$ cat src/rtl/vc_scheduler_ctrl.sv
// Virtual-channel scheduler: owns FIFO init and thresholds, arbitrates VC0 > VC1 reads
// and steers the read words into destination FIFOs D0/D1 through a two-stage pipeline.
module vc_scheduler_ctrl #(
    parameter int DATA_WIDTH = 6,
    parameter int CNT_WIDTH  = 8
) (
    input  logic                  clk,
    input  logic                  reset,
    input  logic                  init,
    input  logic [3:0]            umbral_vc0_in,
    input  logic [3:0]            umbral_vc1_in,
    input  logic [3:0]            umbral_d_in,
    input  logic                  empty_vc0,
    input  logic                  empty_vc1,
    input  logic                  almost_full_d0,
    input  logic                  almost_full_d1,
    input  logic [DATA_WIDTH-1:0] data_vc0,
    input  logic [DATA_WIDTH-1:0] data_vc1,
    output logic                  init_fifo,
    output logic [3:0]            umbral_vc0,
    output logic [3:0]            umbral_vc1,
    output logic [3:0]            umbral_d,
    output logic                  pop_vc0,
    output logic                  pop_vc1,
    output logic                  push_d0,
    output logic                  push_d1,
    output logic [DATA_WIDTH-1:0] data_out,
    output logic [CNT_WIDTH-1:0]  cnt_d0,
    output logic [CNT_WIDTH-1:0]  cnt_d1,
    output logic [1:0]            state,
    output logic                  idle
);

    typedef enum logic [1:0] {
        ST_RESET  = 2'd0,
        ST_INIT   = 2'd1,
        ST_IDLE   = 2'd2,
        ST_ACTIVE = 2'd3
    } state_t;

    state_t                  r_state;
    state_t                  w_next;
    logic [3:0]              r_umbral_vc0;
    logic [3:0]              r_umbral_vc1;
    logic [3:0]              r_umbral_d;
    logic                    r_s1_valid;
    logic                    r_s1_src;
    logic                    r_push_d0;
    logic                    r_push_d1;
    logic [DATA_WIDTH-1:0]   r_data_out;
    logic [CNT_WIDTH-1:0]    r_cnt_d0;
    logic [CNT_WIDTH-1:0]    r_cnt_d1;
    logic                    w_pop_ok;
    logic                    w_pop_vc0;
    logic                    w_pop_vc1;
    logic                    w_pipe_empty;
    logic [DATA_WIDTH-1:0]   w_s1_data;

    always_ff @(posedge clk or negedge reset) begin
        if (!reset) begin
            r_state <= ST_RESET;
        end else begin
            r_state <= w_next;
        end
    end

    assign w_pipe_empty = !r_s1_valid && !r_push_d0 && !r_push_d1;

    always_comb begin
        w_next = r_state;
        case (r_state)
            ST_RESET:  w_next = ST_INIT;
            ST_INIT:   if (!init) w_next = ST_IDLE;
            ST_IDLE: begin
                if (init)                         w_next = ST_INIT;
                else if (!empty_vc0 || !empty_vc1) w_next = ST_ACTIVE;
            end
            ST_ACTIVE: begin
                if (init)                                        w_next = ST_INIT;
                else if (empty_vc0 && empty_vc1 && w_pipe_empty) w_next = ST_IDLE;
            end
            default:   w_next = ST_RESET;
        endcase
    end

    // Strict priority: VC1 is only read in a cycle where VC0 has nothing to offer.
    assign w_pop_ok  = (r_state == ST_ACTIVE) && !init && !almost_full_d0 && !almost_full_d1;
    assign w_pop_vc0 = w_pop_ok && !empty_vc0;
    assign w_pop_vc1 = w_pop_ok && !w_pop_vc0 && !empty_vc1;

    always_ff @(posedge clk or negedge reset) begin
        if (!reset) begin
            r_umbral_vc0 <= '0;
            r_umbral_vc1 <= '0;
            r_umbral_d   <= '0;
        end else if (r_state == ST_INIT) begin
            r_umbral_vc0 <= umbral_vc0_in;
            r_umbral_vc1 <= umbral_vc1_in;
            r_umbral_d   <= umbral_d_in;
        end
    end

    always_ff @(posedge clk or negedge reset) begin
        if (!reset) begin
            r_s1_valid <= 1'b0;
            r_s1_src   <= 1'b0;
        end else if (init) begin
            r_s1_valid <= 1'b0;
            r_s1_src   <= 1'b0;
        end else begin
            r_s1_valid <= w_pop_vc0 || w_pop_vc1;
            r_s1_src   <= w_pop_vc1;
        end
    end

    // Source FIFOs present the popped word one cycle after the pop; stage 2 captures it here.
    assign w_s1_data = r_s1_src ? data_vc1 : data_vc0;

    always_ff @(posedge clk or negedge reset) begin
        if (!reset) begin
            r_push_d0  <= 1'b0;
            r_push_d1  <= 1'b0;
            r_data_out <= '0;
        end else if (init || !r_s1_valid) begin
            r_push_d0  <= 1'b0;
            r_push_d1  <= 1'b0;
            r_data_out <= '0;
        end else begin
            r_push_d0  <= !w_s1_data[DATA_WIDTH-1];
            r_push_d1  <= w_s1_data[DATA_WIDTH-1];
            r_data_out <= w_s1_data;
        end
    end

    always_ff @(posedge clk or negedge reset) begin
        if (!reset) begin
            r_cnt_d0 <= '0;
            r_cnt_d1 <= '0;
        end else begin
            if (r_push_d0) r_cnt_d0 <= r_cnt_d0 + 1'b1;
            if (r_push_d1) r_cnt_d1 <= r_cnt_d1 + 1'b1;
        end
    end

    assign init_fifo  = (r_state == ST_IDLE) || (r_state == ST_ACTIVE);
    assign umbral_vc0 = r_umbral_vc0;
    assign umbral_vc1 = r_umbral_vc1;
    assign umbral_d   = r_umbral_d;
    assign pop_vc0    = w_pop_vc0;
    assign pop_vc1    = w_pop_vc1;
    assign push_d0    = r_push_d0;
    assign push_d1    = r_push_d1;
    assign data_out   = r_data_out;
    assign cnt_d0     = r_cnt_d0;
    assign cnt_d1     = r_cnt_d1;
    assign state      = r_state;
    assign idle       = (r_state == ST_IDLE);

endmodule

$ cat config.mk
export PLATFORM = ihp-sg13g2
export DESIGN_NAME = vc_scheduler_ctrl
export DESIGN_NICKNAME = d
export VERILOG_FILES = /design/src/rtl/vc_scheduler_ctrl.sv
export SDC_FILE = /design/constraint.sdc
export NUM_CORES = 1
export LEC_CHECK = 0
export BUFFER_PORTS_ARGS = -buffer_cell sg13g2_buf_2
export CAP_MARGIN = 20
export CORE_UTILIZATION = 40
export CTS_CLUSTER_SIZE = 4
export DETAILED_ROUTE_END_ITERATION = 8
export PLACE_DENSITY = 0.72
export SYNTH_ARGS = -nofsm -noshare
export SYNTH_HDL_FRONTEND = slang
export SYNTH_SLANG_ARGS = --single-unit
$ cat constraint.sdc
create_clock -name clk -period 0.9 [get_ports clk]
set_clock_uncertainty 0.2 [all_clocks]
set_input_delay 0.09 -clock clk [delete_from_list [all_inputs] [get_ports clk]]
set_output_delay 0.09 -clock clk [all_outputs]
set_load 0.03 [all_outputs]
==> impl_metrics.csv, run 1 <==
group,metric,value,unit
clock_network,cts.sinks,39,
die,dieArea,14400,um2
yosys,netlist_top_cells_count,"dfrbpq_1 (39), nand2_1 (14), mux2_1 (13)",
clock_network,ctsHoldBuffers,29,
global_routing,grt_util_metal4,0,%
detailed_routing,drt_pass1_iterations,4,
detailed_routing,viasPerCell,4.86,
status,violations,"hold timing, setup timing",
placement,dp.cells,228,
yosys,syn_avg_cell_area,23.3,um2
yosys,ys_ff_latch,39,
clock_network,clk_latency,220,ps
pwr,p_leak,170,nW
layout,drive_above_1_share,49.7,%
detailed_routing,drc,0,
sta,drv_slew,0,
placement,routabilityCongestion,0.511,
layout,post-route-cell-area,5450,um2
sta,fin_crit,1210,ps
clock_network,path_clk_slew,40,ps
sta,setup_viol,30,
detailed_routing,ant_nets,0,
die,num_rows,22,
die,fp.coreArea,7030,um2
layout,synthToLayoutAreaGrowth,88.7,%
sta,rsz0062_at_grt,"true",
global_routing,antenna_found_initial,0,
layout,antenna_cells,0,
clock_network,numCtsBuffers,9,
global_routing,gr-usage-metal3,7.80,%
pwr,intPower,3.48,mW
placement,postPlaceCellArea,3860,um2
yosys,synth_top_area_share,66.2,%
layout,layout.cells.non_filler,288,
yosys,yosysMostFrequentCell,"dfrbpq_1",
sta,whs,-6.51,ps
placement,dpl_worst_slack,-70.1,ps
layout,fin_nets,314,
global_routing,grt_pass1_vias,1464,
setup_path,critPathMaxFanout,3,
sta,max_slew_margin,93.1,%
setup_path,end_kind,"output pin",
detailed_routing,route.vias.total,1401,
setup_path,r2r_cells,6,
placement,hpwl,4470,um
setup_path,crit_type,"reg -> out",
die,nWellTaps,0,
layout,final_util,77.5,%
yosys,synth_largest_area_cell,"dfrbpq_1",
sta,timing.final.ws_setup,-305,ps
global_routing,grt_max_degree,9,
setup_path,cp-start-kind,"flip-flop",
setup_path,cp.arrival,920,ps
yosys,syn_inst,124,
pwr,ir_drop,0.00886,V
placement,io_buffers,72,
die,initial_core_util,41.1,%
pwr,p_total,4.26,mW
setup_path,ff2ff_setup_slack,-190,ps
pwr,power_frac_seq,60.3,%
detailed_routing,wl,6990,um
worst_hold_path,min-delay-start,"almost_full_d1",
die,die_h,120,um
global_routing,grt_pass1_wl,9820,um
global_routing,grt_overflow,0,
detailed_routing,wl_per_cell,24.3,um
yosys,ys_warn_count,1,
die,pin_count,73,
pwr,clkPwrFrac,19.5,%
status,outcome,"complete, but fails checks",
worst_hold_path,hold_class,"in -> reg",
detailed_routing,drtIter0Drc,47,
global_routing,metal2_usage,18.9,%
die,die_width,120,um
clock_network,clockBufferDepth,2,
sta,drv_fanout,0,
flow_run,maxCapViolations,0,
clock_network,clock_tree.root_cell,"buf_4",
sta,min_period_over_period,134,%
clock_network,cts_max_level,3,
pwr,pwr_density_cell,782,nW/um2
yosys,seq_area_frac_synth,66.2,%
setup_path,timing.rr.start,"state[1]$_DFFE_PN0P_",
layout,n_fill_cell,259,
worst_hold_path,hold_path_end,"r_s1_valid$_DFF_PN0_",
yosys,syn_area,2880,um2
sta,fin_setup_tns,-3950,ps
global_routing,busiest_layer,"Metal2",
global_routing,gr-usage-all-layers,6.33,%
setup_path,reg2reg_to,"umbral_vc1[2]$_DFFE_PN0P_",
yosys,syn_nets,155,
yosys,synthDistinctLibCells,22,
clock_network,cts_tree,"done",
yosys,synth_area_leaders,"dfrbpq_1 (66%), mux2_1 (8.2%), xnor2_1 (5.5%)",
worst_hold_path,worstHoldPathCells,4,
yosys,synth_ff_type,"dfrbpq_1",
pwr,pwr-share-comb,20.2,%
setup_path,crit_required,610,ps
sta,fmax,0.830,GHz
pwr,power_switching,0.775,mW
pwr,swShare,18.2,%
sta,worst_pin_slew,173,ps
sta,hold_viol,2,
per-layer routing:
metal | wire [um] | vias to the layer above
Metal4 | 26 | 0
Metal2 | 4800 | 626
Metal3 | 2160 | 10
Metal5 | 0 | -
Metal1 | - | 765
layout make-up:
class | count | area, um2 | area share [%]
clock buffer | 15 | 174 | 3.20
clock inverter | 1 | 5.44 | 0.100
inverter | 4 | 34.5 | 0.633
multi-input combinational | 77 | 958 | 17.6
sequential | 39 | 1940 | 35.6
timing repair buffer | 152 | 2330 | 42.9
state kept, by name (all words and copies together), names as in the netlist:
register	count
r_s1_src	1
state	2
cnt_d0	8
push_d0	1
cnt_d1	8
umbral_d	4
data_out	6
umbral_vc0	4
r_s1_valid	1
umbral_vc1	4
timing repair:
item | CTS | global route
resized for setup | 69 | 44
setup endpoints to repair | 38 | 72
pin swaps | 5 | 7
endpoints found under the hold margin | 26 | 2
setup buffers | 5 | 13
how the worst max path moves through the flow:
stage / from / to / depth (start not counted)
finish: state[1]$_DFFE_PN0P_ / pop_vc1 / 4
global route: state[1]$_DFFE_PN0P_ / pop_vc1 / 4
CTS: state[1]$_DFFE_PN0P_ / pop_vc1 / 4
detailed placement: reset / data_out[2]$_DFF_PN0_ / 4
global placement: state[1]$_DFFE_PN0P_ / pop_vc1 / 4
floorplan: state[1]$_DFFE_PN0P_ / r_s1_src$_DFF_PN0_ / 3
worst max-delay path, stage by stage, from the launching register on:
cell and delay, ps:
dfrbpq_2 200, nand2_2 50, or4_1 210, nor3_2 120, buf_8 110
power by group through the flow:
stage | sequential (mW) | clock (mW) | combinational (mW)
after CTS | 2.56 | 0.855 | 0.701
after floorplan | 2.72 | 0 | 0.125
after global placement | 2.58 | 0 | 0.500
after global routing | 2.57 | 0.935 | 0.895
after detailed placement | 2.59 | 0 | 0.503
final | 2.57 | 0.829 | 0.859
cell usage in the layout (no fill, tap or decap):
cell type	synthesis	final
a21oi_1	7	5
a21oi_2	0	2
and2_1	1	1
and3_1	1	1
and4_2	1	1
buf_1	3	26
buf_16	0	8
buf_2	0	58
buf_4	0	14
buf_8	1	32
dfrbpq_1	39	23
dfrbpq_2	0	16
dlygate4sd2_1	0	1
dlygate4sd3_1	0	28
inv_1	4	4
inv_8	0	1
mux2_1	13	13
nand2_1	14	11
nand2_2	0	3
nand2b_1	6	6
nand3_1	3	3
nand4_1	2	2
nor2_1	5	1
nor2_2	0	4
nor2b_1	2	2
nor3_2	0	2
nor4_2	1	1
o21ai_1	1	1
or3_2	1	1
or4_1	1	1
xnor2_1	11	11
xor2_1	5	5
cell families after synthesis:
family                 Yosys count  share of synthesized area (%)
flip-flops                      39                           66.2
XOR/XNOR                        16                           8.05
multiplexers                    13                           8.18
AND/OR/NAND/NOR                 40                           12.7
buffers and inverters            8                           2.33
AO/OA/AOI/OAI                    8                           2.52
No activity file was read; power rests on OpenSTA's default activity.
==> inputs of run 2 (changes only) <==
- PLACE_DENSITY: 0.72 -> 0.74
==> run 2 against run 1 <==
The run still ends with hold timing, setup timing unresolved. Largest power group unchanged. Flip-flop and latch count unchanged. Non-clock buffer count down 1. Sequential share of layout area up 0.29 points. Critical path type unchanged. Final cell count down 0.35%. Combinational power up 8.7%. Fmax up 2.5%.
==> impl_metrics.csv, run 2 (synthesis gave the netlist of run 1 again) <==
group,metric,value,unit
layout,post-route-cell-area,5400,um2
global_routing,grt_overflow,0,
setup_path,cp.arrival,890,ps
layout,final_util,76.8,%
status,violations,"hold timing, setup timing",
setup_path,cp-start-kind,"flip-flop",
placement,hpwl,4740,um
sta,hold_viol,2,
detailed_routing,wl,7540,um
setup_path,crit_type,"reg -> out",
detailed_routing,wl_per_cell,26.3,um
detailed_routing,drt_pass1_iterations,4,
global_routing,grt_pass1_vias,1543,
detailed_routing,wl_metal3,2620,um
sta,whs,-38.7,ps
sta,min_period_over_period,131,%
die,num_rows,22,
setup_path,end_kind,"output pin",
layout,layout.cells.non_filler,287,
clock_network,numCtsBuffers,9,
die,dieArea,14400,um2
placement,dp.cells,228,
clock_network,cts.sinks,39,
detailed_routing,viasPerCell,5.12,
detailed_routing,ant_nets,0,
global_routing,grt_max_degree,9,
detailed_routing,drt-metal2-wl,4770,um
setup_path,crit_required,610,ps
die,fp.coreArea,7030,um2
global_routing,antenna_found_initial,0,
pwr,ir_drop,0.00606,V
sta,fin_setup_tns,-3580,ps
clock_network,ctsHoldBuffers,28,
setup_path,critPathMaxStageDelay,200,ps
global_routing,grt_pass1_wl,10600,um
layout,drive_above_1_share,50.9,%
sta,fmax,0.851,GHz
clock_network,cts_max_level,3,
layout,synthToLayoutAreaGrowth,87.0,%
detailed_routing,route.vias.total,1470,
clock_network,clock_tree.root_cell,"buf_4",
flow_run,maxCapViolations,0,
die,die_width,120,um
layout,antenna_cells,0,
die,nWellTaps,0,
pwr,pwr_density_cell,804,nW/um2
clock_network,clockBufferDepth,2,
sta,max_slew_margin,92.5,%
worst_hold_path,hold_class,"in -> reg",
sta,rsz0062_at_grt,"true",
status,outcome,"complete, but fails checks",
setup_path,slowest_stage,"dfrbpq_2",
sta,worst_pin_slew,189,ps
placement,routabilityCongestion,0.521,
detailed_routing,drc,0,
placement,io_buffers,72,
die,initial_core_util,41.1,%
layout,mostFrequentLayoutCells,"buf_2 (61), buf_8 (36), dlygate4sd3_1 (28)",
layout,fin_nets,313,
sta,fin_crit,1180,ps
pwr,p_leak,176,nW
die,die_h,120,um
clock_network,path_clk_slew,40,ps
sta,timing.final.ws_setup,-276,ps
clock_network,cts_tree,"done",
die,pin_count,73,
detailed_routing,drtIter0Drc,62,
detailed_routing,wl_metal4,150,um
clock_network,clk_latency,220,ps
sta,drv_slew,0,
sta,setup_viol,34,
sta,drv_fanout,0,
global_routing,gr-usage-all-layers,6.82,%
setup_path,critPathMaxFanout,3,
setup_path,worstPathCellList,"nand2_2 > or4_1 > nor3_2 > buf_8",
layout,final_common_cell,"buf_2",
placement,postPlaceCellArea,3820,um2
run 2: metrics by stage:
stage | total power [mW] | setup slack [ps]
5_1_grt | 4.50 | -333
6_report | 4.34 | -276
3_5_place_dp | 3.09 | -73.2
2_1_floorplan | 2.85 | -178
3_3_place_gp | 3.08 | -48.5
4_1_cts | 4.22 | -291
run 2: path summary, 6_finish.rpt:
check	cells past startpoint	slack, ps	startpoint	end
setup reg to reg	5	-140	state[1]$_DFFE_PN0P_	umbral_vc1[2]$_DFFE_PN0P_
max in group asynchronous	3	30	reset	umbral_d[3]$_DFFE_PN0P_
min in group asynchronous	3	370	reset	umbral_vc0[0]$_DFFE_PN0P_
hold reg to reg	1	80	cnt_d0[7]$_DFFE_PN0P_	cnt_d0[7]$_DFFE_PN0P_
hold / removal	4	-40	almost_full_d1	r_s1_valid$_DFF_PN0_
setup / recovery	4	-280	state[1]$_DFFE_PN0P_	pop_vc1
run 2: cell type report:
cell class / instances / area [um2]
inverter: 4 / 25.4
fill: 250 / 1630
sequential: 39 / 1940
clock inverter: 1 / 5.44
timing repair buffer: 151 / 2290
multi-input combinational: 77 / 962
clock buffer: 15 / 174
run 2: power breakdown:
group          internal [mW]  total [mW]  switching, mW
registers               2.51        2.57         0.0547
clock network          0.445       0.837          0.393
logic                  0.578       0.934          0.357
run 2: routing by layer:
metal / GRT usage, % / vias to the layer above / part of all wire (%)
Metal1: - / 769 / -
Metal2: 19.6 / 684 / 63
Metal3: 8.83 / 17 / 35
Metal4: 0.233 / 0 / 2.0
Metal5: 0 / - / 0
run 2: repair_timing:
action,4_1_cts,5_1_grt
gates resized for setup,67,41
endpoints found under the setup margin,40,56
setup buffers,5,10
pin swaps,5,10
hold endpoints to repair,25,2
run 2: worst max-delay path, delay by kind of cell, from the launching register on:
kind / cells / cell delay [ps]
buffers and inverters: 1 / 110
DFF: 1 / 200
and+or+nand+nor: 3 / 360
